==> src/rtl/pipe_hazard_ctrl_pkg.sv <==
// ---------------------------------------------------------------------------
// pipe_ctrl_pkg
// Shared definitions for the pipeline hazard controller: forwarding select
// encodings, the mul/div sequencer state type and the default register
// number width.
// ---------------------------------------------------------------------------
package pipe_ctrl_pkg;

    localparam int DEF_REG_W = 5;

    // EX operand source selects
    localparam logic [1:0] FWD_RF  = 2'b00;
    localparam logic [1:0] FWD_MEM = 2'b10;
    localparam logic [1:0] FWD_WB  = 2'b01;

    typedef enum logic [1:0] {
        IDLE = 2'd0,
        MUL  = 2'd1,
        DIV  = 2'd2,
        DONE = 2'd3
    } md_state_t;

endpackage

==> src/rtl/pipe_hazard_ctrl_if.sv <==
// ---------------------------------------------------------------------------
// pipe_hazard_if
// Bundle of pipeline-stage information flowing into the hazard controller
// and the stall / clear / forwarding / mul-div controls flowing back out.
//   slave  : hazard controller side (stage info in, controls out)
//   master : pipeline side (stage info out, controls in)
// ---------------------------------------------------------------------------
interface pipe_hazard_if
    import pipe_ctrl_pkg::*;
#(
    parameter int REG_W = DEF_REG_W
);
    // ID stage
    logic [REG_W-1:0] id_rs;
    logic [REG_W-1:0] id_rt;
    logic             id_use_rs;
    logic             id_use_rt;
    logic             id_hilo_use;
    // EX stage
    logic             ex_valid;
    logic [REG_W-1:0] ex_rs;
    logic [REG_W-1:0] ex_rt;
    logic             ex_memread;
    logic             ex_regwrite;
    logic [REG_W-1:0] ex_wbreg;
    logic             ex_br_taken;
    logic             ex_md_start;
    logic             ex_md_div;
    // MEM stage
    logic             mem_valid;
    logic             mem_regwrite;
    logic [REG_W-1:0] mem_wbreg;
    // WB stage
    logic             wb_valid;
    logic             wb_regwrite;
    logic [REG_W-1:0] wb_wbreg;
    // Controls
    logic             pc_stall;
    logic             ifid_stall;
    logic             ifid_clr;
    logic             idex_clr;
    logic             exmem_clr;
    logic             memwb_clr;
    logic [1:0]       fwd_a;
    logic [1:0]       fwd_b;
    logic             md_busy;
    logic             md_hilo_we;

    modport slave (
        input  id_rs, id_rt, id_use_rs, id_use_rt, id_hilo_use,
        input  ex_valid, ex_rs, ex_rt, ex_memread, ex_regwrite, ex_wbreg,
        input  ex_br_taken, ex_md_start, ex_md_div,
        input  mem_valid, mem_regwrite, mem_wbreg,
        input  wb_valid, wb_regwrite, wb_wbreg,
        output pc_stall, ifid_stall, ifid_clr, idex_clr, exmem_clr, memwb_clr,
        output fwd_a, fwd_b, md_busy, md_hilo_we
    );

    modport master (
        output id_rs, id_rt, id_use_rs, id_use_rt, id_hilo_use,
        output ex_valid, ex_rs, ex_rt, ex_memread, ex_regwrite, ex_wbreg,
        output ex_br_taken, ex_md_start, ex_md_div,
        output mem_valid, mem_regwrite, mem_wbreg,
        output wb_valid, wb_regwrite, wb_wbreg,
        input  pc_stall, ifid_stall, ifid_clr, idex_clr, exmem_clr, memwb_clr,
        input  fwd_a, fwd_b, md_busy, md_hilo_we
    );

endinterface

==> src/rtl/pipe_hazard_ctrl_md_sequencer.sv <==
// ---------------------------------------------------------------------------
// md_sequencer
// Multi-cycle multiply/divide sequencer. A start accepted in IDLE keeps the
// unit busy for MUL_CYCLES or DIV_CYCLES cycles, then spends one DONE cycle
// in which the HI/LO write enable is high.
// Ports:
//   clk, rst_n     : clock, asynchronous active-low reset
//   start, is_div  : launch request (only honoured in IDLE) and op type
//   md_busy        : registered, high while in MUL or DIV
//   md_hilo_we     : registered, high for the single DONE cycle
//   state          : current sequencer state
// ---------------------------------------------------------------------------
module md_sequencer
    import pipe_ctrl_pkg::*;
#(
    parameter int MUL_CYCLES = 4,
    parameter int DIV_CYCLES = 32
) (
    input  logic      clk,
    input  logic      rst_n,
    input  logic      start,
    input  logic      is_div,
    output logic      md_busy,
    output logic      md_hilo_we,
    output md_state_t state
);

    localparam int MAX_CYCLES = (MUL_CYCLES > DIV_CYCLES) ? MUL_CYCLES : DIV_CYCLES;
    localparam int CNT_W      = $clog2(MAX_CYCLES + 1);

    localparam logic [CNT_W-1:0] MUL_LOAD = CNT_W'(MUL_CYCLES - 1);
    localparam logic [CNT_W-1:0] DIV_LOAD = CNT_W'(DIV_CYCLES - 1);

    md_state_t        state_reg;
    logic [CNT_W-1:0] cnt_reg;
    logic             busy_reg;
    logic             we_reg;

    always_ff @(posedge clk or negedge rst_n) begin
        if (!rst_n) begin
            state_reg <= IDLE;
            cnt_reg   <= '0;
            busy_reg  <= 1'b0;
            we_reg    <= 1'b0;
        end else begin
            case (state_reg)
                IDLE: begin
                    we_reg <= 1'b0;
                    if (start) begin
                        state_reg <= is_div ? DIV : MUL;
                        cnt_reg   <= is_div ? DIV_LOAD : MUL_LOAD;
                        busy_reg  <= 1'b1;
                    end
                end
                MUL, DIV: begin
                    // The counter holds the number of busy cycles still to
                    // follow the current one.
                    if (cnt_reg == '0) begin
                        state_reg <= DONE;
                        busy_reg  <= 1'b0;
                        we_reg    <= 1'b1;
                    end else begin
                        cnt_reg <= cnt_reg - 1'b1;
                    end
                end
                DONE: begin
                    state_reg <= IDLE;
                    we_reg    <= 1'b0;
                end
                default: begin
                    state_reg <= IDLE;
                    busy_reg  <= 1'b0;
                    we_reg    <= 1'b0;
                end
            endcase
        end
    end

    assign state      = state_reg;
    assign md_busy    = busy_reg;
    assign md_hilo_we = we_reg;

endmodule

==> src/rtl/pipe_hazard_ctrl.sv <==
// ---------------------------------------------------------------------------
// pipe_hazard_ctrl
// Central hazard controller for the 5-stage pipeline: EX operand forwarding
// selects, load-use and HI/LO stalls, branch flushes, and sequencing of the
// multi-cycle mul/div unit.
// Ports:
//   clk, rst_n : pipeline clock, asynchronous active-low reset
//   bus        : pipe_hazard_if slave modport (stage info in, controls out)
// ---------------------------------------------------------------------------
module pipe_hazard_ctrl
    import pipe_ctrl_pkg::*;
#(
    parameter int REG_W      = DEF_REG_W,
    parameter int MUL_CYCLES = 4,
    parameter int DIV_CYCLES = 32
) (
    input  logic          clk,
    input  logic          rst_n,
    pipe_hazard_if.slave  bus
);

    md_state_t  md_state;
    logic       md_busy;
    logic       md_hilo_we;
    logic       md_start;

    logic [REG_W-1:0] ex_src [2];
    logic [1:0]       fwd_sel [2];

    logic mem_fwd_ok;
    logic wb_fwd_ok;
    logic load_use;
    logic hilo_haz;
    logic stall;
    logic flush;

    assign md_start = bus.ex_valid & bus.ex_md_start;

    md_sequencer #(
        .MUL_CYCLES (MUL_CYCLES),
        .DIV_CYCLES (DIV_CYCLES)
    ) u_md_seq (
        .clk        (clk),
        .rst_n      (rst_n),
        .start      (md_start),
        .is_div     (bus.ex_md_div),
        .md_busy    (md_busy),
        .md_hilo_we (md_hilo_we),
        .state      (md_state)
    );

    // Register 0 is hard-wired zero, so a write to it must never be forwarded.
    assign mem_fwd_ok = bus.mem_valid & bus.mem_regwrite & (bus.mem_wbreg != '0);
    assign wb_fwd_ok  = bus.wb_valid  & bus.wb_regwrite  & (bus.wb_wbreg  != '0);

    assign ex_src[0] = bus.ex_rs;
    assign ex_src[1] = bus.ex_rt;

    // One forwarding mux per EX operand; the younger MEM result wins over WB.
    generate
        for (genvar gi = 0; gi < 2; gi++) begin : g_fwd
            always_comb begin
                fwd_sel[gi] = FWD_RF;
                if (mem_fwd_ok && (bus.mem_wbreg == ex_src[gi])) begin
                    fwd_sel[gi] = FWD_MEM;
                end else if (wb_fwd_ok && (bus.wb_wbreg == ex_src[gi])) begin
                    fwd_sel[gi] = FWD_WB;
                end
            end
        end
    endgenerate

    assign load_use = bus.ex_valid & bus.ex_memread & bus.ex_regwrite &
                      (bus.ex_wbreg != '0) &
                      ((bus.id_use_rs & (bus.id_rs == bus.ex_wbreg)) |
                       (bus.id_use_rt & (bus.id_rt == bus.ex_wbreg)));

    // HI/LO readers may leave ID in the DONE cycle: the write lands at its end.
    assign hilo_haz = bus.id_hilo_use & ((md_state == MUL) | (md_state == DIV));
    assign stall    = load_use | hilo_haz;
    assign flush    = bus.ex_br_taken;

    // While in reset every stage register is held clear and nothing stalls.
    assign bus.pc_stall   = rst_n & stall & ~flush;
    assign bus.ifid_stall = rst_n & stall & ~flush;
    assign bus.ifid_clr   = ~rst_n | flush;
    assign bus.idex_clr   = ~rst_n | flush | stall;
    assign bus.exmem_clr  = ~rst_n;
    assign bus.memwb_clr  = ~rst_n;
    assign bus.fwd_a      = rst_n ? fwd_sel[0] : FWD_RF;
    assign bus.fwd_b      = rst_n ? fwd_sel[1] : FWD_RF;
    assign bus.md_busy    = md_busy;
    assign bus.md_hilo_we = md_hilo_we;

    // A mul/div cannot reach EX while the unit is busy because hilo_haz
    // holds it in ID; a branch and a mul/div cannot share the EX slot.
    a_start_only_idle: assert property (@(posedge clk) disable iff (!rst_n)
        !(md_start && (md_state != IDLE)));
    a_no_branch_with_md: assert property (@(posedge clk) disable iff (!rst_n)
        !(bus.ex_valid && bus.ex_br_taken && bus.ex_md_start));

endmodule

==> src/flat_wrapper.sv <==
// flat-port wrapper written by rule: the top's interface ports become plain ports
module pipe_hazard_ctrl_flat import pipe_ctrl_pkg::*;
#(
    parameter int REG_W      = DEF_REG_W,
    parameter int MUL_CYCLES = 4,
    parameter int DIV_CYCLES = 32
)
  (clk, rst_n, bus_id_rs, bus_id_rt, bus_id_use_rs, bus_id_use_rt, bus_id_hilo_use, bus_ex_valid, bus_ex_rs, bus_ex_rt, bus_ex_memread, bus_ex_regwrite, bus_ex_wbreg, bus_ex_br_taken, bus_ex_md_start, bus_ex_md_div, bus_mem_valid, bus_mem_regwrite, bus_mem_wbreg, bus_wb_valid, bus_wb_regwrite, bus_wb_wbreg, bus_pc_stall, bus_ifid_stall, bus_ifid_clr, bus_idex_clr, bus_exmem_clr, bus_memwb_clr, bus_fwd_a, bus_fwd_b, bus_md_busy, bus_md_hilo_we);
  pipe_hazard_if #(.REG_W(REG_W)) bus_i ();
  input  logic clk;
  input  logic rst_n;
  input wire logic [$bits(bus_i.id_rs)-1:0] bus_id_rs;
  input wire logic [$bits(bus_i.id_rt)-1:0] bus_id_rt;
  input wire logic [$bits(bus_i.id_use_rs)-1:0] bus_id_use_rs;
  input wire logic [$bits(bus_i.id_use_rt)-1:0] bus_id_use_rt;
  input wire logic [$bits(bus_i.id_hilo_use)-1:0] bus_id_hilo_use;
  input wire logic [$bits(bus_i.ex_valid)-1:0] bus_ex_valid;
  input wire logic [$bits(bus_i.ex_rs)-1:0] bus_ex_rs;
  input wire logic [$bits(bus_i.ex_rt)-1:0] bus_ex_rt;
  input wire logic [$bits(bus_i.ex_memread)-1:0] bus_ex_memread;
  input wire logic [$bits(bus_i.ex_regwrite)-1:0] bus_ex_regwrite;
  input wire logic [$bits(bus_i.ex_wbreg)-1:0] bus_ex_wbreg;
  input wire logic [$bits(bus_i.ex_br_taken)-1:0] bus_ex_br_taken;
  input wire logic [$bits(bus_i.ex_md_start)-1:0] bus_ex_md_start;
  input wire logic [$bits(bus_i.ex_md_div)-1:0] bus_ex_md_div;
  input wire logic [$bits(bus_i.mem_valid)-1:0] bus_mem_valid;
  input wire logic [$bits(bus_i.mem_regwrite)-1:0] bus_mem_regwrite;
  input wire logic [$bits(bus_i.mem_wbreg)-1:0] bus_mem_wbreg;
  input wire logic [$bits(bus_i.wb_valid)-1:0] bus_wb_valid;
  input wire logic [$bits(bus_i.wb_regwrite)-1:0] bus_wb_regwrite;
  input wire logic [$bits(bus_i.wb_wbreg)-1:0] bus_wb_wbreg;
  output wire logic [$bits(bus_i.pc_stall)-1:0] bus_pc_stall;
  output wire logic [$bits(bus_i.ifid_stall)-1:0] bus_ifid_stall;
  output wire logic [$bits(bus_i.ifid_clr)-1:0] bus_ifid_clr;
  output wire logic [$bits(bus_i.idex_clr)-1:0] bus_idex_clr;
  output wire logic [$bits(bus_i.exmem_clr)-1:0] bus_exmem_clr;
  output wire logic [$bits(bus_i.memwb_clr)-1:0] bus_memwb_clr;
  output wire logic [$bits(bus_i.fwd_a)-1:0] bus_fwd_a;
  output wire logic [$bits(bus_i.fwd_b)-1:0] bus_fwd_b;
  output wire logic [$bits(bus_i.md_busy)-1:0] bus_md_busy;
  output wire logic [$bits(bus_i.md_hilo_we)-1:0] bus_md_hilo_we;
  assign bus_i.id_rs = bus_id_rs;
  assign bus_i.id_rt = bus_id_rt;
  assign bus_i.id_use_rs = bus_id_use_rs;
  assign bus_i.id_use_rt = bus_id_use_rt;
  assign bus_i.id_hilo_use = bus_id_hilo_use;
  assign bus_i.ex_valid = bus_ex_valid;
  assign bus_i.ex_rs = bus_ex_rs;
  assign bus_i.ex_rt = bus_ex_rt;
  assign bus_i.ex_memread = bus_ex_memread;
  assign bus_i.ex_regwrite = bus_ex_regwrite;
  assign bus_i.ex_wbreg = bus_ex_wbreg;
  assign bus_i.ex_br_taken = bus_ex_br_taken;
  assign bus_i.ex_md_start = bus_ex_md_start;
  assign bus_i.ex_md_div = bus_ex_md_div;
  assign bus_i.mem_valid = bus_mem_valid;
  assign bus_i.mem_regwrite = bus_mem_regwrite;
  assign bus_i.mem_wbreg = bus_mem_wbreg;
  assign bus_i.wb_valid = bus_wb_valid;
  assign bus_i.wb_regwrite = bus_wb_regwrite;
  assign bus_i.wb_wbreg = bus_wb_wbreg;
  assign bus_pc_stall = bus_i.pc_stall;
  assign bus_ifid_stall = bus_i.ifid_stall;
  assign bus_ifid_clr = bus_i.ifid_clr;
  assign bus_idex_clr = bus_i.idex_clr;
  assign bus_exmem_clr = bus_i.exmem_clr;
  assign bus_memwb_clr = bus_i.memwb_clr;
  assign bus_fwd_a = bus_i.fwd_a;
  assign bus_fwd_b = bus_i.fwd_b;
  assign bus_md_busy = bus_i.md_busy;
  assign bus_md_hilo_we = bus_i.md_hilo_we;
  pipe_hazard_ctrl #(.REG_W(REG_W), .MUL_CYCLES(MUL_CYCLES), .DIV_CYCLES(DIV_CYCLES)) u_core (.clk(clk), .rst_n(rst_n), .bus(bus_i));
endmodule
==> config.mk <==
export PLATFORM = ihp-sg13g2
export DESIGN_NAME = pipe_hazard_ctrl_flat
export DESIGN_NICKNAME = d
export VERILOG_FILES = /design/src/rtl/pipe_hazard_ctrl_pkg.sv /design/src/rtl/pipe_hazard_ctrl_if.sv /design/src/rtl/pipe_hazard_ctrl_md_sequencer.sv /design/src/rtl/pipe_hazard_ctrl.sv /design/src/flat_wrapper.sv
export SDC_FILE = /design/constraint.sdc
export NUM_CORES = 1
export LEC_CHECK = 0
export BUFFER_PORTS_ARGS = -buffer_cell sg13g2_buf_1
export CORE_MARGIN = 22
export CORE_UTILIZATION = 44
export CTS_BUF_LIST = sg13g2_buf_4 sg13g2_buf_8
export DETAILED_ROUTE_END_ITERATION = 8
export GPL_ROUTABILITY_DRIVEN = 0
export HOLD_SLACK_MARGIN = 0.15
export PLACE_DENSITY_LB_ADDON = 0.05
export SLEW_MARGIN = 25
export SYNTH_ARGS = -nofsm -noshare
export SYNTH_HDL_FRONTEND = slang
export SYNTH_HIERARCHICAL = 1
export SYNTH_SLANG_ARGS = --single-unit
==> constraint.sdc <==
create_clock -name clk -period 0.81 [get_ports clk]
set_input_delay 0.1215 -clock clk [delete_from_list [all_inputs] [get_ports clk]]
set_output_delay 0.1215 -clock clk [all_outputs]
set_load 0.01 [all_outputs]
Word level (Yosys, flattened, before mapping). Cells that the tools add are included.

Add/subtract/negate cells: 1. Eq/ne operators: 12. Muxes and demuxes: 19. Bitwise operators: 21. Reduce and logical (&&, ||, !) cells: 15.

Operator list (count): 5-bit equality test (6); 5-bit nonzero test (3); 1-bit AND (14); 2-bit 2-to-1 mux (7); 6-bit 2-to-1 mux (2); 6-bit one-hot mux with 2 select lines (1); 6-bit zero test (1); 2-bit one-hot mux with 3 select lines (1); 3-bit AND reduction (2); 6-bit by 1-bit subtractor with 6-bit output, second input constant (1); 1-bit 2-to-1 mux (5); 5-bit 2-to-1 mux (1); 1-bit OR (5); 2-bit equality test, second input constant (2); 1-bit logical AND (4); 2-bit inequality test, second input constant (2); 1-bit one-hot mux with 2 select lines (2); 2-bit OR reduction (2); 2-bit by 1-bit equality test with 1-bit output, second input constant (1); 2-bit zero test (1); 2-bit by 1-bit inequality test with 1-bit output, second input constant (1); 1-bit NOT (2); 2-bit AND reduction (1); 2-bit nonzero test (1).

Bits in registers: 10. Input port bits: 50. Output and inout port bits: 12. Logic and storage cells: 72.

Logic depth before layout (Yosys ltp). Gate-level depths: netlist of the first run.

Depth in word-level cells: 7. Gate-level depth with buffers: 5. Mapped depth without buffers: 5.

Modules after synthesis. Netlist of the first run, hierarchy kept.

By module, submodules not included: md_sequencer (times used 1, cells each 69, area an instance 1054.1 um^2, sequential area each 489.9 um^2); pipe_hazard_ctrl (times used 1, cells each 69, area an instance 803.7 um^2, sequential area each 0.0 um^2).

Worst setup path after synthesis of the first run. Ideal clock, no wire load.

Path type: input-to-output. Start: input bus_ex_wbreg[1]. End: output bus_pc_stall. Arrival: 759 ps. Required time: 688 ps. Setup slack: -71 ps. Stages on the path: 5. Buffers on the path: 1. Cells stage by stage: xor2_1 -> nor4_1 -> a22oi_1 -> o21ai_1 -> buf_1.

Cells in the longest elaborated chain, start to end: 7. Elaborated cells on any way between the ends: 11. Classes of those cells: eq/ne: 2; bitwise: 8; reduce/logical: 1.

RTL lines: from (decl) (line flat_wrapper.sv:22) `input wire logic [$bits(bus_i.ex_wbreg)-1:0] bus_ex_wbreg;`; 5-bit equality test (on tied branches) (line pipe_hazard_ctrl.sv:75, pipe_hazard_ctrl.sv:76); 1-bit AND (on tied branches) (line pipe_hazard_ctrl.sv:75, pipe_hazard_ctrl.sv:76); 1-bit OR (line pipe_hazard_ctrl.sv:75) `((bus.id_use_rs & (bus.id_rs == bus.ex_wbreg)) |`; 1-bit AND (*) (line pipe_hazard_ctrl.sv:74) `(bus.ex_wbreg != '0) &`; 1-bit OR (*) (line pipe_hazard_ctrl.sv:80) `assign stall = load_use | hilo_haz;`; 1-bit AND (*) (2 in a row); to (decl) (line flat_wrapper.sv:32) `output wire logic [$bits(bus_i.pc_stall)-1:0] bus_pc_stall;`.

Every way passes the cells marked *; elsewhere a longest branch is shown, timed or not.

Worst setup path after layout of the first run.
Start: input bus_mem_wbreg[3]. End: output bus_fwd_a[0].

Cells in the longest elaborated chain, start to end: 5. Elaborated cells on any way between the ends: 6. Classes of those cells: eq/ne: 1; mux: 2; bitwise: 1; reduce/logical: 2.

RTL lines: from (decl) (line flat_wrapper.sv:28) `input wire logic [$bits(bus_i.mem_wbreg)-1:0] bus_mem_wbreg;`; 5-bit nonzero test (line pipe_hazard_ctrl.sv:53) `assign mem_fwd_ok = bus.mem_valid & bus.mem_regwrite & (bus.mem_wbreg != '0);`; 1-bit AND (line pipe_hazard_ctrl.sv:53); 1-bit logical AND (*) (line pipe_hazard_ctrl.sv:64) `if (mem_fwd_ok && (bus.mem_wbreg == ex_src[gi])) begin`; 2-bit 2-to-1 mux (*) (line pipe_hazard_ctrl.sv:64); 2-bit 2-to-1 mux (*) (line pipe_hazard_ctrl.sv:90) `assign bus.fwd_a = rst_n ? fwd_sel[0] : FWD_RF;`; to (decl) (line flat_wrapper.sv:38) `output wire logic [$bits(bus_i.fwd_a)-1:0] bus_fwd_a;`.

Marks and branches as above.

==> summary.txt, run 1 <==
Power
  • Leak Pwr: between 80 and 90 nW
  • Power Density: slightly above 900 mW/mm²
  • Worst VDD drop: 13220 µV
  • Final total power: between 0.002 and 0.003 W

STA
  • Final setup fails: 17
  • Max-fanout violation count: 0
  • Tcrit/Tclk final: 125.6%
  • Worst Tran Pin Value: approximately 230 ps
  • Setup Skew: 7.727 ps
  • Final worst slack: -207.6 ps
  • Slew margin rel.: 90.88%
  • Hold Vio Cnt, Final: 0
  • Max Freq: slightly below 1 GHz
  • Setup TNS: -2450 ps
  • Final slew viol count: 0
  • Period minus WS final: around 1000 ps
  • RSZ-0062 raised after global routing: yes

Layout
  • Share of cells above drive strength 1: a little over a fifth
  • Inserted Diodes: 0
  • Syn-to-layout area delta: 68.26%
  • Nets: 307
  • Final-layout fill cell count: 191
  • Max reg flops: 6

Synthesis
  • Syn_area_per_cell: approximately 13 µm²
  • Top cell type's share of synthesized area: between 20% and 30%
  • Synth warnings: 5
  • Synth cell types: 25
  • Sequential area share after synthesis: roughly a quarter
  • Most used DFF post-synth: dfrbpq_1
  • Synth Instances: roughly 140
  • Yosys reg bits: 10
  • Syn nets: 188
  • Cell Area, Synth: ~0.0019 mm²
  • Most area-consuming cells after synthesis: dfrbpq_1 26%, xor2_1 16%, xnor2_1 10%
  • Synth area leader: dfrbpq_1

Global route
  • First-pass GRT wire length: about 8500 µm
  • Initial antenna violation count: 0
  • All-Layer GR Usage: 6.523%
  • Vias in the first global route: roughly 1300
  • Largest net degree at the start of global routing: 9
  • Grt total ovfl: 0

Clocking
  • H-tree depth: 1
  • Worst-case clock buffer depth: 2
  • # hold bufs at CTS: 0
  • Root Driver: buf_4
  • Clock-pin slew on the worst setup and hold paths: 40 ps
  • Clock Latency Late Sink: roughly 170 ps
  • CTS Buf Count: 3
  • CTS tree: built
  • CTS Sinks: 10

Worst setup path
  • Reg-to-Reg End: u_core/u_md_seq/cnt_reg[2]
  • Critical path class: input pin to output pin
  • Worst endpoint data arrival time: around 900 ps
  • CP Launch Type: input pin
  • R2R setup slack: -200 ps
  • Critical Path Sink Type: output pin
  • CP Max Fanout: 3
  • Worst reg-to-reg path cell count: 6
  • CP peak stage delay: 210 ps
  • CP Cell Sequence: buf_16 > or4_1 > o21ai_1 > buf_1 > nor4_2 > nor3_2 > buf_2
  • Worst path required time: 690 ps
  • Critical Path Slowest Stage Cell: or4_1
  • Start of the worst register-to-register path: u_core/u_md_seq/state[1]

Flow run
  • Max-Cap Viols: 0

Die
  • Tap cells: 0
  • Chip height: around 110 µm
  • Rows: 17
  • Die Wd: about 110 µm
  • Die area: between 0.01 and 0.015 mm²
  • Starting Density: 44.62%
  • I/O pins: 62
  • Core area: between 0.004 and 0.005 mm²

Run status
  • Failing checks: negative setup slack
  • Outcome: finished with violations

Routing
  • WL/cell: 24.74 µm
  • Routed Antenna Nets: 0
  • Routed wire length: approximately 6300 µm
  • Number of remaining DRC errors: 0
  • Via density: around 5.6
  • Iter 0 DRT Violations: 61
  • Via count: between 1000 and 1500
  • DR pass1 iterations: 4

Place
  • Port Buffers: slightly above 60
  • Placement Setup Slack: -190.0 ps
  • HPWL after DPL: roughly 4700 µm

Hold path
  • Min-delay worst type: input pin to async pin
==> power breakdown <==
group,internal [W],switching [W]
registers,0.000981,0.000122
logic,0.000716,0.000772
clock network,0.000140,0.000115
total,0.00184,0.00101
==> placed cells by master (no fill, tap or decap) <==
master	count
a21o_1	1
dfrbpq_1	6
nor4_2	7
a21oi_1	8
buf_1	88
nor4_1	4
buf_16	4
nor2_2	2
nand2_1	1
nor3_1	3
buf_2	21
dfrbpq_2	4
o21ai_1	15
a22oi_1	4
a21oi_2	3
buf_4	3
nand2_2	1
inv_1	8
nor2b_2	2
nand2b_1	5
nor2b_1	1
or4_1	2
nor3_2	2
xor2_1	20
nand3_1	7
xnor2_1	13
buf_8	6
or2_1	3
nand4_1	2
and2_1	7
nor2_1	3
==> metal layers <==
layer	up-vias	GRT usage, %	routed length [µm]
Metal1	730	-	-
Metal2	662	18.49	3525
Metal4	0	0.4845	504
Metal5	-	0	0
Metal3	54	8.566	2303
==> synthesized netlist by cell type, types with 2 or more instances <==
cell type and instances:
xor2_1 20, buf_1 2, a22oi_1 4, xnor2_1 13, nand2b_1 5, or2_1 3
nand3_1 7, nor2b_1 3, inv_1 7, o21ai_1 15, buf_2 2, dfrbpq_1 10
or4_1 2, and2_1 7, nor2_1 4, a21oi_1 11, nand4_1 2, nor4_1 10
nor3_1 5
==> final cells by class <==
cell class              instances  area [µm²]  area share, %
repair buffers                119        1152          36.85
clock buffers                   3       43.55          1.393
multi-input cells             116        1390          44.46
inverters                       7       38.10          1.219
clock inverters                 1       5.443         0.1741
flip-flops and latches         10       497.1          15.90
==> worst max-delay path by stage <==
stage	start	cells after the start	end
after floorplan	bus_ex_wbreg[1]	5	bus_pc_stall
after global placement	bus_mem_wbreg[4]	6	bus_fwd_b[0]
after detailed placement	bus_mem_wbreg[0]	6	bus_fwd_a[0]
after CTS	bus_mem_wbreg[0]	6	bus_fwd_b[0]
after global routing	u_core/u_md_seq/state[1]	6	u_core/u_md_seq/cnt_reg[3]
final	bus_mem_wbreg[3]	7	bus_fwd_a[0]
==> worst max-delay path, delay by kind of cell <==
| family | cells | cell delay [ps] |
|---|---|---|
| compound gates | 1 | 150 |
| buf+inv | 3 | 290 |
| simple gates | 3 | 340 |
==> timing repair <==
item / in CTS / in global routing
pin swaps: 22 / 20
setup endpoints to repair: 17 / 18
setup buffers: 2 / 6
resized for setup: 29 / 28
==> kinds of logic after synthesis <==
logic type / after synthesis / share of synthesized area, %
and+or+nand+nor: 52 / 27.54
xor gates and xnor gates: 33 / 25.78
AOI/OAI and AO/OA: 31 / 15.72
buffers and inverters: 12 / 4.590
DFF: 10 / 26.37
==> stage by stage <==
step                cells  utilization [%]  area, µm²  hold slack [ps]
detailed placement    245            63.22       2633            282.5
global placement      245            63.22       2633            279.8
CTS                   251            68.28       2843            253.4
floorplan             138                -       1889            218.5
global route          256            75.08       3126            225.9
finish                256            75.08       3126            225.0
Power figures use the tool's default switching activity.
==> run 2, diff against run 1 <==
--- a/config.mk
+++ b/config.mk
@@ -7,7 +7,7 @@
 export LEC_CHECK = 0
 export BUFFER_PORTS_ARGS = -buffer_cell sg13g2_buf_1
 export CORE_MARGIN = 22
-export CORE_UTILIZATION = 44
+export CORE_UTILIZATION = 25
 export CTS_BUF_LIST = sg13g2_buf_4 sg13g2_buf_8
 export DETAILED_ROUTE_END_ITERATION = 8
 export GPL_ROUTABILITY_DRIVEN = 0
==> run 2 against run 1 <==
Compared with the run above:
- the run still ends with negative setup slack unresolved
- first-iteration DRC count is 30% lower
- critical path depth stayed put
- sequential power hardly changed
- die area is 43% higher
- largest cell class unchanged
==> summary.txt, run 2 (synthesized netlist as in run 1, its figures left out) <==
Place
  • Port Buffers: 61 (unchanged)
  • Inst Count DP: 251 (was 245)
  • HPWL after DPL: 5039 µm (was 4697 µm)

STA
  • Setup Skew: 4.718 ps (was 7.727 ps)
  • RSZ-0062 raised after global routing: yes (unchanged)
  • Slew margin rel.: 91.53% (was 90.88%)
  • Setup TNS: -1291 ps (was -2450 ps)
  • Worst Tran Pin Value: 212.3 ps (was 228.8 ps)
  • Final slew viol count: 0 (unchanged)
  • Final setup fails: 16 (was 17)
  • Hold Vio Cnt, Final: 0 (unchanged)
  • Max-fanout violation count: 0 (unchanged)
  • Smallest hold slack: 256.8 ps (was 225.0 ps)
  • Tcrit/Tclk final: 119.4% (was 125.6%)
  • Period minus WS final: 967.2 ps (was 1018 ps)
  • Final worst slack: -157.2 ps (was -207.6 ps)
  • Max Freq: 1.034 GHz (was 0.9827 GHz)

Layout
  • Syn-to-layout area delta: 76.37% (was 68.26%)
  • Final-layout fill cell count: 458 (was 191)
  • Area of the multi-input gates: 0.001417 mm² (was 0.001390 mm²)
  • Commonest cells after routing, fill and taps aside: 96 x buf_1, 20 x xor2_1, 18 x buf_2 (was 88 x buf_1, 21 x buf_2, 20 x xor2_1)
  • Register area: 497.1 µm² (unchanged)
  • Most common cell after layout, fill and taps aside: buf_1 (unchanged)
  • Nets: 315 (was 307)
  • Share of cells above drive strength 1: 22.35% (was 21.48%)
  • Final core area utilization: 45.86% (was 75.08%)
  • Max reg flops: 6 (unchanged)
  • Finished Layout Cells: 264 (was 256)
  • Inserted Diodes: 0 (unchanged)

Die
  • Chip height: 130.2 µm (was 109.0 µm)
  • Die area: 0.01695 mm² (was 0.01188 mm²)
  • Starting Density: 26.00% (was 44.62%)
  • Die Wd: 130.2 µm (was 109.0 µm)
  • I/O pins: 62 (unchanged)
  • Core area: 0.007145 mm² (was 0.004164 mm²)
  • Rows: 22 (was 17)
  • Tap cells: 0 (unchanged)

Worst setup path
  • CP Launch Type: input pin (unchanged)
  • Top delay family on crit path: simple AND/OR/NAND/NOR gates (unchanged)
  • Critical Path Sink Type: output pin (unchanged)
  • Reg-to-Reg End: u_core/u_md_seq/cnt_reg[2] (unchanged)
  • Critical path class: input pin to output pin (unchanged)
  • Worst path required time: 690 ps (about the same)
  • CP dominant cell by count: buf_2
  • Worst endpoint data arrival time: 850 ps (was 900 ps)
  • CP Cell Sequence: buf_16 > or4_1 > o21ai_1 > buf_2 > nor4_2 > nor3_2 > buf_2 (was buf_16 > or4_1 > o21ai_1 > buf_1 > nor4_2 > nor3_2 > buf_2)
  • R2R setup slack: -60 ps (was -200 ps)
  • CP peak stage delay: 200 ps (was 210 ps)
  • Start of the worst register-to-register path: u_core/u_md_seq/cnt_reg[5] (was u_core/u_md_seq/state[1])
  • CP Max Fanout: 3 (unchanged)
  • Critical Path Source: bus_mem_wbreg[0] (was bus_mem_wbreg[3])
  • CP bufs+invs: 3 (unchanged)
  • Worst reg-to-reg path cell count: 5 (was 6)
  • Critical Path Slowest Stage Cell: or4_1 (unchanged)

Routing
  • DR pass1 iterations: 4 (unchanged)
  • Routed wire length: 6178 µm (was 6333 µm)
  • Via count: 1340 (was 1446)
  • Number of remaining DRC errors: 0 (unchanged)
  • Via density: 5.076 (was 5.648)
  • Routed Antenna Nets: 0 (unchanged)
  • Iter 0 DRT Violations: 43 (was 61)
  • WL/cell: 23.40 µm (was 24.74 µm)

Power
  • Worst VDD drop: 5524 µV (was 13220 µV)
  • Final total power: 0.002973 W (was 0.002847 W)
  • Leak Pwr: 260.8 nW (was 89.78 nW)
  • Power Density: 907.1 mW/mm² (was 910.8 mW/mm²)

Clocking
  • Root Driver: buf_4 (unchanged)
  • # hold bufs at CTS: 0 (unchanged)
  • CTS Sinks: 10 (unchanged)
  • CTS Buf Count: 3 (unchanged)
  • H-tree depth: 1 (unchanged)
  • Worst-case clock buffer depth: 2 (unchanged)
  • CTS tree: built (unchanged)
  • Clock Latency Late Sink: 170 ps (about the same)
  • Clock-pin slew on the worst setup and hold paths: 40 ps (about the same)

Hold path
  • Hold Startpoint: bus_ex_md_div
  • WHS Path Cells: 3
  • Worst Hold End: u_core/u_md_seq/state[0]
  • Min-delay worst type: input pin to flip-flop (was input pin to async pin)

Run status
  • Outcome: finished with violations (unchanged)
  • Failing checks: negative setup slack (unchanged)

Global route
  • Vias in the first global route: 1409 (was 1332)
  • Grt total ovfl: 0 (unchanged)
  • Largest net degree at the start of global routing: 9 (unchanged)
  • First-pass GRT wire length: 9187 µm (was 8546 µm)
  • Initial antenna violation count: 0 (unchanged)
  • All-Layer GR Usage: 4.735% (was 6.523%)

Flow run
  • Max-Cap Viols: 0 (unchanged)
==> run 2: cell count changes in the layout (fill, tap and decap cells not counted), moves of 2 or more <==
| cell | delta |
|---|---|
| buf_1 | +8 |
| buf_2 | -3 |
| buf_8 | +2 |
| nor3_1 | -2 |
| nor3_2 | +2 |
==> run 2: worst max path at each step <==
stage	cells after the start	endpoint
2_1_floorplan	5	bus_pc_stall
5_1_grt	7	bus_fwd_a[0]
4_1_cts	6	bus_fwd_b[0]
6_report	7	bus_fwd_a[0]
3_5_place_dp	6	bus_ifid_stall
3_3_place_gp	6	bus_fwd_b[0]
==> run 2: stage by stage <==
step / instance area (µm²) / worst slack, ps
floorplan: 1889 / -63.57
global placement: 2689 / -189.6
detailed placement: 2689 / -233.9
CTS: 2985 / -162.8
global route: 3277 / -215.9
finish: 3277 / -157.2
==> run 2: cell type report <==
class / instances / area share [%]
Clock buffer: 3 / 1.329
Clock inverter: 1 / 0.1661
Inverter: 7 / 1.163
Multi-Input combinational cell: 116 / 43.24
Sequential cell: 10 / 15.17
Timing Repair Buffer: 127 / 38.93
==> run 2: worst min-delay path: stages <==
cell	delay (ps)
buf_1	120
nand2b_1	100
a22oi_1	60
==> run 2: metal layers <==
layer | global-route usage, % | wire (µm) | share of wire (%)
Metal3 | 6.704 | 2360 | 38
Metal2 | 13.03 | 3748 | 61
Metal5 | 0 | 0 | 0
Metal4 | 0 | 70 | 1.1
==> run 2: repair_timing <==
action	in CTS	in global routing
endpoints found under the setup margin	17	18
endpoints found under the hold margin	0	0
gates resized for setup	33	30
pin swaps	28	27
setup buffers	2	8
==> run 2: report_power, final <==
part           internal (W)  switching (W)
Clock              0.000140       0.000113
Combinational      0.000816       0.000773
Sequential         0.000977       0.000153
Total               0.00193        0.00104
==> run 3, diff against run 2 <==
--- a/config.mk
+++ b/config.mk
@@ -12,7 +12,7 @@
 export DETAILED_ROUTE_END_ITERATION = 8
 export GPL_ROUTABILITY_DRIVEN = 0
 export HOLD_SLACK_MARGIN = 0.15
-export PLACE_DENSITY_LB_ADDON = 0.05
+export PLACE_DENSITY = 0.46
 export SLEW_MARGIN = 25
 export SYNTH_ARGS = -nofsm -noshare
 export SYNTH_HDL_FRONTEND = slang
==> constraint.sdc (replaced) <==
create_clock -name clk -period 0.81 [get_ports clk]
set_input_delay 0.0405 -clock clk [delete_from_list [all_inputs] [get_ports clk]]
set_output_delay 0.0405 -clock clk [all_outputs]
set_load 0.01 [all_outputs]
==> run 3 against run 2 <==
Compared with the run above:
- the flow still finishes with violations (negative setup slack)
- combinational power grew 6%
- sequential power is essentially flat
- sequential share of layout area grew 1.3 points
- first-iteration DRC count grew 19%
- critical path type is now flip-flop to flip-flop
- critical endpoint is now u_core/u_md_seq/cnt_reg[3]
- largest cell class unchanged
- highest routed layer unchanged
==> summary.txt, run 3 (synthesized netlist as in run 1, its figures left out) <==
Routing
  • Via density: 5.055 (was 5.076)
  • Routed wire length: 5756 µm (was 6178 µm)
  • DR pass1 iterations: 4 (unchanged)
  • Via count: 1289 (was 1340)
  • Iter 0 DRT Violations: 51 (was 43)
  • WL/cell: 22.57 µm (was 23.40 µm)
  • Number of remaining DRC errors: 0 (unchanged)
  • Routed Antenna Nets: 0 (unchanged)

Worst setup path
  • Top delay family on crit path: buffers and inverters (was simple AND/OR/NAND/NOR gates)
  • R2R setup slack: -130 ps (was -60 ps)
  • Critical Path Slowest Stage Cell: dfrbpq_2 (was or4_1)
  • CP dominant cell by count: buf_8 (was buf_2)
  • CP Cell Sequence: buf_8 > buf_8 > xnor2_1 > buf_2 > a21oi_2 > o21ai_1 (was buf_16 > or4_1 > o21ai_1 > buf_2 > nor4_2 > nor3_2 > buf_2)
  • CP bufs+invs: 3 (unchanged)
  • CP Launch Type: flip-flop (was input pin)
  • Critical Path Sink Type: flip-flop (was output pin)
  • Critical path class: flip-flop to flip-flop (was input pin to output pin)
  • Worst path required time: 850 ps (was 690 ps)
  • Worst endpoint data arrival time: 980 ps (was 850 ps)
  • CP Max Fanout: 6 (was 3)
  • CP peak stage delay: 210 ps (was 200 ps)

Die
  • Die area: 0.01695 mm² (unchanged)
  • Rows: 22 (unchanged)
  • Core area: 0.007145 mm² (unchanged)
  • Die Wd: 130.2 µm (unchanged)
  • I/O pins: 62 (unchanged)
  • Tap cells: 0 (unchanged)
  • Starting Density: 26.00% (unchanged)
  • Chip height: 130.2 µm (unchanged)

Power
  • Leak Pwr: 272.0 nW (was 260.8 nW)
  • Net switching power: 0.001056 W (was 0.001039 W)
  • Power Density: 1013 mW/mm² (was 907.1 mW/mm²)
  • Clock network fraction of total power: 8.4% (was 8.5%)
  • Sequential share of power: 36.4% (was 38.0%)
  • Worst VDD drop: 6154 µV (was 5524 µV)
  • Final total power: 0.003065 W (was 0.002973 W)
  • Internal: 0.002010 W (was 0.001933 W)
  • Sw frac: 34.43% (was 34.96%)
  • Comb power frac: 55.1% (was 53.5%)

Clocking
  • Clock Latency Late Sink: 170 ps (about the same)
  • # hold bufs at CTS: 0 (unchanged)
  • H-tree depth: 1 (unchanged)
  • CTS Sinks: 10 (unchanged)
  • Worst-case clock buffer depth: 2 (unchanged)
  • Root Driver: buf_4 (unchanged)
  • Clock-pin slew on the worst setup and hold paths: 50 ps (was 40 ps)
  • CTS Buf Count: 3 (unchanged)
  • CTS tree: built (unchanged)

STA
  • RSZ-0062 raised after global routing: yes (unchanged)
  • Period minus WS final: 939.8 ps (was 967.2 ps)
  • Max-fanout violation count: 0 (unchanged)
  • Max Freq: 1.064 GHz (was 1.034 GHz)
  • Hold Vio Cnt, Final: 0 (unchanged)
  • Setup Skew: 5.955 ps (was 4.718 ps)
  • Final setup fails: 14 (was 16)
  • Worst Tran Pin Value: 198.9 ps (was 212.3 ps)
  • Slew margin rel.: 92.07% (was 91.53%)
  • Final slew viol count: 0 (unchanged)
  • Final worst slack: -129.8 ps (was -157.2 ps)
  • Tcrit/Tclk final: 116.0% (was 119.4%)
  • Setup TNS: -1023 ps (was -1291 ps)

Run status
  • Failing checks: negative setup slack (unchanged)
  • Outcome: finished with violations (unchanged)

Layout
  • Max reg flops: 6 (unchanged)
  • Most common cell after layout, fill and taps aside: buf_1 (unchanged)
  • Commonest cells after routing, fill and taps aside: 90 x buf_1, 20 x buf_2, 20 x xor2_1 (was 96 x buf_1, 20 x xor2_1, 18 x buf_2)
  • Finished Layout Cells: 255 (was 264)
  • Final-layout fill cell count: 469 (was 458)
  • Share of cells above drive strength 1: 20.78% (was 22.35%)
  • Register area: 497.1 µm² (unchanged)
  • Inserted Diodes: 0 (unchanged)
  • Area of the multi-input gates: 0.001395 mm² (was 0.001417 mm²)
  • Nets: 306 (was 315)
  • Syn-to-layout area delta: 62.79% (was 76.37%)

Place
  • Inst Count DP: 236 (was 251)
  • Port Buffers: 61 (unchanged)
  • HPWL after DPL: 4801 µm (was 5039 µm)

Flow run
  • Max-Cap Viols: 0 (unchanged)

Global route
  • Largest net degree at the start of global routing: 9 (unchanged)
  • First-pass GRT wire length: 8776 µm (was 9187 µm)
  • Grt total ovfl: 0 (unchanged)
  • Vias in the first global route: 1408 (was 1409)
  • All-Layer GR Usage: 4.500% (was 4.735%)
  • Initial antenna violation count: 0 (unchanged)

Hold path
  • Min-delay worst type: input pin to flip-flop (unchanged)
-- run 3: repair_timing --
item / in CTS / in global routing
gates resized for setup: 29 / 16
setup buffers: 9 / 6
pin swaps: 28 / 16
endpoints found under the setup margin: 16 / 17
-- run 3: worst paths after layout --
| path | from | to | cells after the start |
|---|---|---|---|
| worst max-delay path | u_core/u_md_seq/state[0] | u_core/u_md_seq/cnt_reg[3] | 6 |
| worst min-delay path | bus_ex_md_div | u_core/u_md_seq/cnt_reg[3] | 3 |
| worst max register to register | u_core/u_md_seq/state[0] | u_core/u_md_seq/cnt_reg[3] | 6 |
| worst min register to register | u_core/u_md_seq/cnt_reg[5] | u_core/u_md_seq/cnt_reg[5] | 2 |
| max in group asynchronous | rst_n | u_core/u_md_seq/cnt_reg[4] | 3 |
| min in group asynchronous | rst_n | u_core/u_md_seq/md_busy | 2 |
-- run 3: power groups by stage --
stage                     Combinational (W)  Clock [W]  Sequential, W
after floorplan                    0.000767          0        0.00110
after global routing                0.00185   0.000284        0.00114
after CTS                           0.00150   0.000261        0.00110
after global placement              0.00125          0        0.00114
after detailed placement            0.00123          0        0.00114
final                               0.00169   0.000259        0.00112
-- run 3: stage by stage --
| stage | setup WS (ps) | instance area (µm²) | hold WS, ps | util (%) |
|---|---|---|---|---|
| floorplan | -12.84 | 1889 | 125.6 | - |
| global placement | -110.0 | 2586 | 271.0 | 36.19 |
| detailed placement | -76.86 | 2586 | 271.6 | 36.19 |
| CTS | -94.89 | 2894 | 159.8 | 40.50 |
| global route | -180.1 | 3025 | 186.9 | 42.33 |
| finish | -129.8 | 3025 | 159.4 | 42.33 |
-- run 3: worst register-to-register path, stage delays in order, from the launching register on --
cell      delay [ps]
dfrbpq_2         210
buf_8             90
buf_8             70
xnor2_1          160
buf_2            130
a21oi_2           50
o21ai_1          100
-- run 3: final cells by class --
class                   count  area share, %
clock buffers               3          1.440
clock inverters             1         0.1800
inverters                   7          1.260
multi-input cells         116          46.13
flip-flops and latches     10          16.44
repair buffers            118          34.55
-- run 3: per-layer routing --
metal / up-vias / wire length [µm] / track usage [%]
Metal1: 727 / - / -
Metal2: 553 / 3399 / 11.60
Metal3: 9 / 2329 / 6.970
Metal4: 0 / 26 / 0
Metal5: - / 0 / 0
